$ cat config.mk
export PLATFORM = ihp-sg13g2
export DESIGN_NAME = hazard_scoreboard
export DESIGN_NICKNAME = d
export VERILOG_FILES = /design/src/rtl/hazard_scoreboard.sv
export SDC_FILE = /design/constraint.sdc
export NUM_CORES = 1
export LEC_CHECK = 0
export BUFFER_PORTS_ARGS = -buffer_cell sg13g2_buf_2
export CORE_ASPECT_RATIO = 0.8
export CORE_MARGIN = 20
export CORE_UTILIZATION = 50
export CTS_CLUSTER_DIAMETER = 120
export DETAILED_ROUTE_END_ITERATION = 7
export PLACE_DENSITY = 0.77
export REMOVE_ABC_BUFFERS = 1
export SLEW_MARGIN = 20
export SYNTH_ARGS = -nofsm -noshare
export SYNTH_HDL_FRONTEND = slang
export SYNTH_SLANG_ARGS = --single-unit
$ cat constraint.sdc
create_clock -name clk -period 1.4 [get_ports clk]
set_input_delay 0.35 -clock clk [delete_from_list [all_inputs] [get_ports clk]]
set_output_delay 0.35 -clock clk [all_outputs]
set_load 0.005 [all_outputs]
$ cat src/rtl/hazard_scoreboard.sv
// Producer-side hazard scoreboard for the five-stage MIPS pipeline.
// Tracks in-flight GPR writers (EX/MEM/WB) and the HI/LO unit; raises stall when forwarding cannot help.
module hazard_scoreboard #(
    parameter int MULT_LAT = 5,
    parameter int DIV_LAT  = 10
) (
    input  logic       clk,
    input  logic       reset,
    input  logic [4:0] ra1_id,
    input  logic [4:0] ra2_id,
    input  logic [1:0] tuse1_id,
    input  logic [1:0] tuse2_id,
    input  logic [4:0] wa_id,
    input  logic [1:0] tnew_id,
    input  logic       md_start_id,
    input  logic       md_isdiv_id,
    input  logic       md_use_id,
    input  logic       flush,
    output logic       stall,
    output logic       md_busy,
    output logic [1:0] tnew_ex
);

    logic [4:0] ex_wa_q, ex_wa_d, mem_wa_q, mem_wa_d, wb_wa_q, wb_wa_d;
    logic [1:0] ex_tnew_q, ex_tnew_d, mem_tnew_q, mem_tnew_d, wb_tnew_q, wb_tnew_d;
    logic [3:0] md_cnt_q, md_cnt_d;
    logic       md_pend_q, md_pend_d;
    logic       md_isdiv_q, md_isdiv_d;

    logic hazard_1, hazard_2, md_hazard;

    function automatic logic [1:0] sat_dec(input logic [1:0] t);
        return (t == 2'd0) ? 2'd0 : t - 2'd1;
    endfunction

    // Youngest matching writer decides, mirroring the forwarding mux priority.
    function automatic logic operand_hazard(
        input logic [4:0] ra, input logic [1:0] tuse,
        input logic [4:0] ex_wa, input logic [1:0] ex_tnew,
        input logic [4:0] mem_wa, input logic [1:0] mem_tnew,
        input logic [4:0] wb_wa, input logic [1:0] wb_tnew
    );
        logic hz;
        hz = 1'b0;
        if (tuse != 2'd3 && ra != 5'd0) begin
            if (ex_wa == ra)       hz = (ex_tnew > tuse);
            else if (mem_wa == ra) hz = (mem_tnew > tuse);
            else if (wb_wa == ra)  hz = (wb_tnew > tuse);
        end
        return hz;
    endfunction

    always_comb begin
        hazard_1  = operand_hazard(ra1_id, tuse1_id, ex_wa_q, ex_tnew_q,
                                   mem_wa_q, mem_tnew_q, wb_wa_q, wb_tnew_q);
        hazard_2  = operand_hazard(ra2_id, tuse2_id, ex_wa_q, ex_tnew_q,
                                   mem_wa_q, mem_tnew_q, wb_wa_q, wb_tnew_q);
        md_busy   = (md_cnt_q != 4'd0);
        md_hazard = (md_start_id | md_use_id) & (md_busy | md_pend_q);
        stall     = hazard_1 | hazard_2 | md_hazard;
        tnew_ex   = ex_tnew_q;
    end

    always_comb begin
        wb_wa_d    = mem_wa_q;
        wb_tnew_d  = sat_dec(mem_tnew_q);
        mem_wa_d   = ex_wa_q;
        mem_tnew_d = sat_dec(ex_tnew_q);
        ex_wa_d    = stall ? 5'd0 : wa_id;
        ex_tnew_d  = stall ? 2'd0 : tnew_id;
        if (flush) begin
            wb_wa_d    = 5'd0;
            wb_tnew_d  = 2'd0;
            mem_wa_d   = 5'd0;
            mem_tnew_d = 2'd0;
            ex_wa_d    = 5'd0;
            ex_tnew_d  = 2'd0;
        end

        // A flushed pending op never starts counting; a running count is left alone.
        md_pend_d  = md_start_id & ~stall & ~flush;
        md_isdiv_d = md_pend_d ? md_isdiv_id : md_isdiv_q;
        md_cnt_d   = md_cnt_q;
        if (md_pend_q && !flush)
            md_cnt_d = md_isdiv_q ? 4'(DIV_LAT) : 4'(MULT_LAT);
        else if (md_cnt_q != 4'd0)
            md_cnt_d = md_cnt_q - 4'd1;
    end

    always_ff @(posedge clk) begin
        if (!reset) begin
            ex_wa_q    <= 5'd0;
            ex_tnew_q  <= 2'd0;
            mem_wa_q   <= 5'd0;
            mem_tnew_q <= 2'd0;
            wb_wa_q    <= 5'd0;
            wb_tnew_q  <= 2'd0;
            md_cnt_q   <= 4'd0;
            md_pend_q  <= 1'b0;
            md_isdiv_q <= 1'b0;
        end else begin
            ex_wa_q    <= ex_wa_d;
            ex_tnew_q  <= ex_tnew_d;
            mem_wa_q   <= mem_wa_d;
            mem_tnew_q <= mem_tnew_d;
            wb_wa_q    <= wb_wa_d;
            wb_tnew_q  <= wb_tnew_d;
            md_cnt_q   <= md_cnt_d;
            md_pend_q  <= md_pend_d;
            md_isdiv_q <= md_isdiv_d;
        end
    end

endmodule

---- Word level (Yosys, flattened, before mapping) ----
Cells that the tools add are included.
storage, ports and cells
  register bits ........................... 27
  input bits .............................. 27
  output and inout bits ................... 4
operators by class
  add/subtract/negate cells ............... 3
  order comparisons ....................... 6
  equality and inequality tests ........... 8
  mux-type cells .......................... 11
  bitwise logic cells ..................... 10
  reductions and logical operators ........ 14
operators with widths
  operator                                           number
  == test 5 bit                                      6
  greater-than comparator 2 bit                      6
  two-way mux 4 bit                                  3
  nonzero test 5 bit                                 2
  OR reduction 3 bit                                 3
  two-way mux 1 bit                                  8
  logical NOT 2 bit                                  2
  != test 2 bit (second input constant)              2
  OR 1 bit                                           4
  nonzero test 4 bit                                 1
  subtractor 2 x 1 -> 2 bit (second input constant)  2
  subtractor 4 x 1 -> 4 bit (second input constant)  1
  bitwise AND 1 bit                                  3
  logical AND 1 bit                                  3
  NOT 1 bit                                          3
  nonzero test 2 bit                                 1
  OR reduction 2 bit                                 1
  logical NOT 1 bit                                  1

---- Longest topological paths before layout ----
Gate-level depths: netlist of run 1.
  depth after elaboration ................. 10
  gate-level depth with buffers ........... 7
  mapped depth without buffers ............ 7

---- Worst setup path before layout of run 1 ----
OpenSTA, ideal clock, no wires.
  path type ............................... input to output
  start ................................... in ra1_id[0]
  end ..................................... out stall
  arrival ................................. 1,064 ps
  data required time ...................... 1,050 ps
  slack ................................... -14 ps
  cell stages on the path ................. 7
  cells stage by stage .................... xnor2_1 > nand3_1 > nor3_2 > mux2_2 > a21oi_2 > nor3_2 > inv_1
between the ends
  cells in the longest elaborated chain, start to end .. 7
  elaborated cells between the ends (all ways) .. 11
  classes of those cells .................. 3 x eq/ne; 4 x mux; 2 x bitwise; 2 x reduce/logical
ends and longest elaborated chain
  what                        RTL line  RTL
  start, declared             9         input logic [4:0] ra1_id,
  == test 5 bit               48        else if (wb_wa == ra) hz = (wb_tnew > tuse);
  two-way mux 1 bit           48
  two-way mux 1 bit           47        else if (mem_wa == ra) hz = (mem_tnew > tuse);
  two-way mux 1 bit           46        if (ex_wa == ra) hz = (ex_tnew > tuse);
  two-way mux 1 bit (*)       45        if (tuse != 2'd3 && ra != 5'd0) begin
  OR 1 bit (*) (2 in series)  60        stall = hazard_1 | hazard_2 | md_hazard;
  end, declared               19        output logic stall,
Every way passes the cells marked *; elsewhere a longest branch is shown, timed or not.

---- Final worst setup path of run 1 ----
  start ................................... in ra1_id[4]
  end ..................................... out stall
The elaborated chain is that of the path after synthesis.

==> results of run 1 <==
[sequential cells by signal (all words and copies together), names as in the netlist]
name and count:
ex_wa_q 5, md_cnt_q 4, md_isdiv_q 1, md_pend_q 1, mem_tnew_q 2, mem_wa_q 5
tnew_ex 2, wb_tnew_q 2, wb_wa_q 5
[worst register-to-register path, stage by stage (launching register included)]
cell,delay [ns]
sg13g2_dfrbpq_2,0.21
sg13g2_xnor2_1,0.10
sg13g2_nand3_1,0.11
sg13g2_nor3_2,0.12
sg13g2_mux2_2,0.16
sg13g2_a21oi_2,0.08
sg13g2_buf_1,0.08
sg13g2_nor4_2,0.16
sg13g2_mux2_1,0.19
[cell usage in the layout (no fill, tap or decap), drive strengths merged]
| master | synthesis | final |
|---|---|---|
| a21o | 2 | 2 |
| nand4 | 1 | 1 |
| inv | 10 | 11 |
| a221oi | 1 | 1 |
| nand2b | 6 | 6 |
| nor3 | 7 | 7 |
| o21ai | 5 | 5 |
| nor4 | 4 | 4 |
| and3 | 10 | 10 |
| dfrbpq | 27 | 27 |
| xor2 | 17 | 17 |
| nand3 | 5 | 5 |
| nor2b | 2 | 2 |
| nand2 | 11 | 11 |
| xnor2 | 13 | 13 |
| buf | 2 | 62 |
| and2 | 13 | 13 |
| tiehi | 1 | 27 |
| mux2 | 3 | 3 |
| a21oi | 9 | 9 |
| nor2 | 11 | 11 |
| a22oi | 5 | 5 |
[timing repair]
| action | 4_1_cts | 5_1_grt |
|---|---|---|
| setup endpoints to repair | 1 | 10 |
| pin swaps | 2 | 6 |
| setup buffers | 1 | 0 |
| gates resized for setup | 7 | 4 |
[synthesized netlist by cell type, drive strengths merged (3+ instances only)]
master,n
dfrbpq,27
and2,13
nand3,5
a21oi,9
a22oi,5
nor2,11
inv,10
nor4,4
nand2,11
nor3,7
xnor2,13
xor2,17
nand2b,6
o21ai,5
and3,10
mux2,3
[final timing paths]
path / cells past startpoint / slack (ns) / endpoint / startpoint
worst max-delay path: 9 / -0.21 / stall / ra1_id[4]
worst min register to register: 1 / 0.30 / wb_wa_q[4] / mem_wa_q[4]
worst max register to register: 8 / 0.08 / md_isdiv_q / mem_wa_q[0]
worst min-delay path: 1 / 0.30 / wb_wa_q[4] / mem_wa_q[4]
[where the power goes]
| part | switching, mW | internal [mW] |
|---|---|---|
| Sequential | 0.0226 | 1.10 |
| Clock | 0.158 | 0.134 |
| Combinational | 0.139 | 0.133 |
| Total | 0.320 | 1.37 |
[per-layer routing]
layer | vias to the layer above | share of wire (%) | track usage [%]
Metal5 | - | 0 | 0
Metal4 | 0 | 0.32 | 0
Metal3 | 7 | 47 | 9.42
Metal2 | 542 | 53 | 13.9
Metal1 | 721 | - | -
[stage by stage]
| stage | worst slack [ns] | total power [mW] | std cells | utilization, % | TNS [ns] |
|---|---|---|---|---|---|
| 2_1_floorplan | -0.0142 | 1.28 | 189 | - | -0.0142 |
| 4_1_cts | -0.195 | 1.69 | 253 | 66.7 | -0.195 |
| 6_report | -0.210 | 1.69 | 252 | 67.1 | -0.210 |
| 5_1_grt | -0.305 | 1.76 | 252 | 67.1 | -0.494 |
| 3_3_place_gp | -0.208 | 1.39 | 246 | 64.3 | -1.39 |
| 3_5_place_dp | -0.225 | 1.40 | 246 | 64.3 | -1.53 |
[logic make-up (layout without fill, tap and decap cells)]
kind of cell / after synthesis / count (layout) / share of synthesized area (%)
compound gates: 22 / 22 / 8.06
xor+xnor: 30 / 30 / 15.5
buf+inv: 12 / 73 / 3.03
flops: 27 / 27 / 47.0
mux: 3 / 3 / 2.00
other cells: 1 / 27 / 0.258
simple gates: 70 / 70 / 24.1
[area by class of cell]
class / count / area [sq um]
fill: 288 / 1770
multi-input combinational: 125 / 1430
sequential: 27 / 1330
timing repair buffer: 57 / 513
tie: 27 / 196
clock buffer: 5 / 72.6
inverter: 10 / 54.4
clock inverter: 1 / 5.44
==> impl_metrics.ini, run 1 <==
[final_layout]
nets = 280
area_growth_syn_to_layout_pct = 28.0
ant_cells = 0
finalInstanceArea_sq_mm = 0.00360
share_of_final_layout_standard_cells_stronger_than_drive_strength_1_pct = 21.4

[timing]
drv_slew = 0
tightest_slew_ns = 0.196
final_worst_slack_ns = -0.210
post-route-period-util_pct = 115
report.final.hold_viol_count = 0
relSlewSlack_pct = 92.2
grt_setup_unrepaired = yes
hold_ws_ns = 0.297
final_period_minus_worst_setup_slack_ns = 1.61
fin_skew_ns = 0.00594
max_freq_mhz = 621
pins_over_their_fanout_limit = 0
finalSetupViolCount = 1

[floorplan]
coreArea_sq_mm = 0.00537
start_util_pct = 52.4
die_h_microns = 107
io_pins = 31
nWellTaps = 0
fp.dieW_microns = 124
dieArea_sq_mm = 0.0133
fp-row-count = 17

[drt]
per_cell_routed_wire_length_microns = 19.9
drt-metal2-wl_microns = 2650
metal3_wirelength_microns = 2340
vias = 1270
postRouteAntennaNets = 0
route.detailed.vias_per_inst = 5.04
drt_pass1_iterations = 4
initialDrtViolationCount = 47
metal4RoutedLength_microns = 16
post-route-drc-count = 0
wirelength_microns = 5000

[logic_synthesis]
synth.yosys.seq_area_share_pct = 47.0
post-synth-top-area-cell = sg13g2_dfrbpq_1
syn_avg_cell_area_sq_um = 17.0
post_synth_main_area_contributors = sg13g2_dfrbpq_1, sg13g2_xor2_1, sg13g2_xnor2_1
ys.warnings.count = 1
synthDominantCellAreaShare_pct = 47.0
dominantRegCellSynth = sg13g2_dfrbpq_1
postSynthRegisterBits = 27
post_synth_num_cell_types = 28
synth_area_sq_mm = 0.00281
synthesis.instances = 165

[worst_setup_path]
setup.worst_path.class = input port to output port
worst_path_dominant_cell_family = simple AND/OR/NAND/NOR gates
cp_max_fo = 3
critical_path_arrival_ns = 1.26
cp_num_buf_inv = 3
critical-path-max-stage-delay_ns = 0.22
crit_path_cell_trace = buf_2, xnor2_1, nand3_1, nor3_2, mux2_2, a21oi_2, nor3_2, inv_1, buf_2
timing.critical_path.required_ns = 1.05
crit_path_top_delay_cell = sg13g2_mux2_2
critPathLaunchType = input port
crit_path_end_kind = output port

[clocking]
cts.hold.buffers_added = 0
cts_root_buffer = sg13g2_buf_4
clk_latency_ns = 0.20
cts-root-to-sink-buffers = 2
htreeDepth = 2
clkTransAtPathRegs_ns = 0.04
cts_made_buffers = 5
cts_tree = done
cts.sink_count = 27

[place]
io_buffers = 30
placedInstanceArea_sq_mm = 0.00345
gp_routability_congestion = 0.511
dp.final_hpwl_microns = 4160

[global_route]
grt_max_degree = 9
grt_first_pass_wirelength_microns = 8260
grt_usage_pct = 5.66
grt-ovfl-total = 0
antenna_found_initial = 0
grt_pass1_vias = 1398

[status]
run_status = complete, but fails checks
violations = negative setup slack

[job]
maxCapViolations = 0

[pwr]
vdd.ir_drop.worst_uv = 8380
power_leakage_nw = 125
power_density_mw_per_mm2 = 468

[min_path]
holdCritPathClass = register to register
(Power assumes the default switching activity.)
==> run 2: changes to the inputs <==
- SKIP_CTS_REPAIR_TIMING: default -> 1
==> impl_metrics.ini, run 2 (synthesis results as in run 1) <==
[status]
run_status = complete, but fails checks
violations = negative setup slack

[drt]
metal4RoutedLength_microns = 7
post-route-drc-count = 0
postRouteAntennaNets = 0
drt-metal2-wl_microns = 2630
vias = 1269
route.detailed.vias_per_inst = 5.04
metal3_wirelength_microns = 2340
wirelength_microns = 4980
per_cell_routed_wire_length_microns = 19.8
drt_pass1_iterations = 4
initialDrtViolationCount = 53

[floorplan]
nWellTaps = 0
dieArea_sq_mm = 0.0133
io_pins = 31
fp-row-count = 17
fp.dieW_microns = 124
start_util_pct = 52.4
die_h_microns = 107
coreArea_sq_mm = 0.00537

[timing]
max_freq_mhz = 617
pins_over_their_fanout_limit = 0
post-route-period-util_pct = 116
relSlewSlack_pct = 92.0
fin_skew_ns = 0.00540
grt_setup_unrepaired = yes
tightest_slew_ns = 0.202
finalSetupViolCount = 1
final_period_minus_worst_setup_slack_ns = 1.62
drv_slew = 0
final_worst_slack_ns = -0.222
report.final.hold_viol_count = 0

[pwr]
power_density_mw_per_mm2 = 471
total_power_mw = 1.68
vdd.ir_drop.worst_uv = 8420
power_leakage_nw = 127

[final_layout]
area_growth_syn_to_layout_pct = 26.8
biggestRegsByFlops = ex_wa_q x5, mem_wa_q x5, wb_wa_q x5
layout.cells.most_common_list = sg13g2_buf_2, sg13g2_tiehi, sg13g2_buf_1, sg13g2_dfrbpq_1, sg13g2_xor2_1
nets = 280
final_cell_count_no_fill = 252
share_of_the_core_filled_with_cells_pct = 66.4
share_of_final_layout_standard_cells_stronger_than_drive_strength_1_pct = 21.4
ant_cells = 0
final_common_cell = sg13g2_buf_2

[global_route]
grt_first_pass_wirelength_microns = 8190
grt-ovfl-total = 0
grt_max_degree = 9
grt_usage_pct = 5.60
antenna_found_initial = 0
grt_pass1_vias = 1389

[worst_setup_path]
setup.worst_path.class = input port to output port
crit_path_end_kind = output port
cp_max_fo = 3
critical_path_arrival_ns = 1.27
critical-path-max-stage-delay_ns = 0.22
crit_path_cell_trace = buf_2, xnor2_1, nand3_1, nor3_2, mux2_2, a21oi_2, nor3_2, inv_1, buf_2
crit_path_top_delay_cell = sg13g2_mux2_2
timing.critical_path.required_ns = 1.05
critPathLaunchType = input port

[place]
gp_routability_congestion = 0.511
dpl.cell_count = 246
io_buffers = 30
dp.final_hpwl_microns = 4160

[clocking]
clk_latency_ns = 0.20
cts_tree = done
htreeDepth = 2
cts.sink_count = 27
cts_root_buffer = sg13g2_buf_4
cts_made_buffers = 5
clkTransAtPathRegs_ns = 0.04
cts-root-to-sink-buffers = 2

[min_path]
holdCritPathClass = register to register

[job]
maxCapViolations = 0
==> run 2: cell types whose count changed in the layout (fill, tap and decap cells not counted) <==
cell          previous run  this run
sg13g2_buf_2            29        32
sg13g2_buf_4             7         6
sg13g2_buf_8             2         0
==> run 2: power by group <==
| part | internal [mW] | total, mW | switching, mW |
|---|---|---|---|
| combinational | 0.128 | 0.267 | 0.139 |
| clock | 0.134 | 0.292 | 0.158 |
| sequential | 1.10 | 1.12 | 0.0224 |
==> run 2: path summary, 6_finish.rpt <==
check,slack [ns],from,endpoint,cells after the start
worst max-delay path,-0.22,ra1_id[4],stall,9
worst max register to register,0.05,mem_wa_q[4],md_isdiv_q,8
worst min register to register,0.30,mem_wa_q[4],wb_wa_q[4],1
worst min-delay path,0.30,mem_wa_q[4],wb_wa_q[4],1
==> run 2: per-stage QoR <==
step / setup slack (ns) / hold WS, ns / instance area, sq um / TNS [ns]
3_3_place_gp: -0.208 / 0.289 / 3450 / -1.39
5_1_grt: -0.318 / 0.288 / 3570 / -0.738
3_5_place_dp: -0.225 / 0.293 / 3450 / -1.53
2_1_floorplan: -0.0142 / 0.255 / 2970 / -0.0142
4_1_cts: -0.237 / 0.294 / 3530 / -0.237
6_report: -0.222 / 0.300 / 3570 / -0.222
==> run 2: final cells by class <==
type / instances / area [sq um]
Clock buffer: 5 / 72.6
Clock inverter: 1 / 5.44
Fill cell: 291 / 1800
Inverter: 10 / 54.4
Multi-Input combinational cell: 125 / 1430
Sequential cell: 27 / 1330
Tie cell: 27 / 196
Timing Repair Buffer: 57 / 479
==> run 2: per-layer routing <==
| metal | track usage [%] | part of all wire [%] |
|---|---|---|
| Metal3 | 9.42 | 47 |
| Metal2 | 13.6 | 53 |
| Metal4 | 0 | 0.14 |
| Metal5 | 0 | 0 |
==> run 2: worst max-delay path: cells and delay by family <==
| kind | cells | cell delay [ns] |
|---|---|---|
| AND/OR/NAND/NOR | 3 | 0.31 |
| multiplexers | 1 | 0.22 |
| XOR/XNOR | 1 | 0.11 |
| buffers and inverters | 3 | 0.19 |
| AO/OA/AOI/OAI | 1 | 0.10 |
==> run 3: changes to the inputs <==
- PLACE_DENSITY: 0.77 -> 0.79
==> impl_metrics.ini, run 3 (synthesis results as in run 1) <==
[status]
run_status = complete, but fails checks
violations = negative setup slack

[clocking]
cts_tree = done
cts_root_buffer = sg13g2_buf_4
cts-root-to-sink-buffers = 2
cts_made_buffers = 5
clk_latency_ns = 0.19
cts.sink_count = 27
htreeDepth = 2
clkTransAtPathRegs_ns = 0.05

[pwr]
vdd.ir_drop.worst_uv = 7260
power_leakage_nw = 121
power_density_mw_per_mm2 = 467
total_power_mw = 1.72

[worst_setup_path]
setup.worst_path.class = input port to output port
worst_path_dominant_cell_family = buffers and inverters
path_depth = 10
crit_path_end_kind = output port
rr_worst_depth = 10
worstReg2RegEnd = ex_wa_q[4]
path_common_cell = sg13g2_buf_2
timing.critical_path.required_ns = 1.05
cp_num_buf_inv = 5
crit_path_start = ra2_id[1]
critical_path_arrival_ns = 1.29
critical-path-max-stage-delay_ns = 0.15
regToRegSetupSlack_ns = 0.04
crit_path_cell_trace = buf_2, buf_2, xor2_1, nor3_2, a21oi_1, a221oi_1, buf_2, nor3_2, inv_1, buf_2
timing.rr.start = mem_wa_q[0]
cp_max_fo = 3
critPathLaunchType = input port
crit_path_top_delay_cell = sg13g2_a221oi_1

[final_layout]
area_growth_syn_to_layout_pct = 30.8
final_cell_count_no_fill = 261
fillerInstances = 285
ant_cells = 0
final_common_cell = sg13g2_buf_1
share_of_final_layout_standard_cells_stronger_than_drive_strength_1_pct = 21.5
layout.cells.most_common_list = sg13g2_buf_1, sg13g2_buf_2, sg13g2_tiehi, sg13g2_dfrbpq_1, sg13g2_xor2_1
share_of_the_core_filled_with_cells_pct = 68.5
finalInstanceArea_sq_mm = 0.00368
biggestRegsByFlops = ex_wa_q x5, mem_wa_q x5, wb_wa_q x5
nets = 289

[drt]
metal4RoutedLength_microns = 146
metal3_wirelength_microns = 2180
per_cell_routed_wire_length_microns = 20.0
wirelength_microns = 5220
route.detailed.vias_per_inst = 4.85
vias = 1265
drt-metal2-wl_microns = 2880
drt_pass1_iterations = 4
initialDrtViolationCount = 67
post-route-drc-count = 0
postRouteAntennaNets = 0

[timing]
fin_skew_ns = 0.00579
post-route-period-util_pct = 117
drv_slew = 0
finalSetupViolCount = 1
hold_ws_ns = 0.286
final_worst_slack_ns = -0.236
pins_over_their_fanout_limit = 0
final_period_minus_worst_setup_slack_ns = 1.64
relSlewSlack_pct = 93.2
grt_setup_unrepaired = yes
tightest_slew_ns = 0.170
max_freq_mhz = 611
report.final.hold_viol_count = 0

[floorplan]
fp.dieW_microns = 124
coreArea_sq_mm = 0.00537
fp-row-count = 17
start_util_pct = 52.4
io_pins = 31
dieArea_sq_mm = 0.0133
nWellTaps = 0
die_h_microns = 107

[job]
maxCapViolations = 0

[place]
placedInstanceArea_sq_mm = 0.00349
gp_routability_congestion = 0.517
dpl.cell_count = 252
dp.final_hpwl_microns = 4310
io_buffers = 30

[global_route]
grt_pass1_vias = 1330
grt_max_degree = 9
antenna_found_initial = 0
grt_first_pass_wirelength_microns = 8210
grt-ovfl-total = 0
grt_usage_pct = 5.63

[min_path]
holdCritPathClass = register to register
holdPathStages = 1
min_delay_worst_endpoint = wb_tnew_q[0]
timing.hold.worst.start = mem_tnew_q[0]
## run 3: cell types whose count changed in the layout (fill, tap and decap cells not counted), sizes merged
| cell | before | now |
|---|---|---|
| buf | 62 | 71 |
## run 3: stage by stage
step,setup TNS (ns),worst slack (ns)
after floorplan,-0.0142,-0.0142
after global placement,-1.18,-0.211
after detailed placement,-1.86,-0.270
after CTS,-0.299,-0.274
after global routing,-0.830,-0.328
final,-0.236,-0.236
## run 3: metal layers
metal	share of wire, %	track usage (%)	up-vias
Metal5	0.15	0	-
Metal4	2.8	0	2
Metal3	42	8.49	28
Metal2	55	15.1	494
Metal1	-	-	741
## run 3: how the worst max path moves through the flow
stage / endpoint / slack [ns]
after global placement: stall / -0.21
after floorplan: stall / -0.01
after detailed placement: stall / -0.27
after CTS: stall / -0.27
after global routing: stall / -0.33
final: stall / -0.24
## run 3: cell type report
cell class | count | area (sq um) | share of cell area [%]
multi-input cells | 125 | 1430 | 38.8
flip-flops and latches | 27 | 1330 | 36.3
repair buffers | 66 | 590 | 16.0
tie cells | 27 | 196 | 5.33
clock buffers | 5 | 72.6 | 1.97
inverters | 10 | 54.4 | 1.48
clock inverters | 1 | 5.44 | 0.148
## run 3: where the power goes
group          internal (mW)  switching, mW
Sequential              1.10         0.0237
Combinational          0.155          0.144
Clock                  0.134          0.161
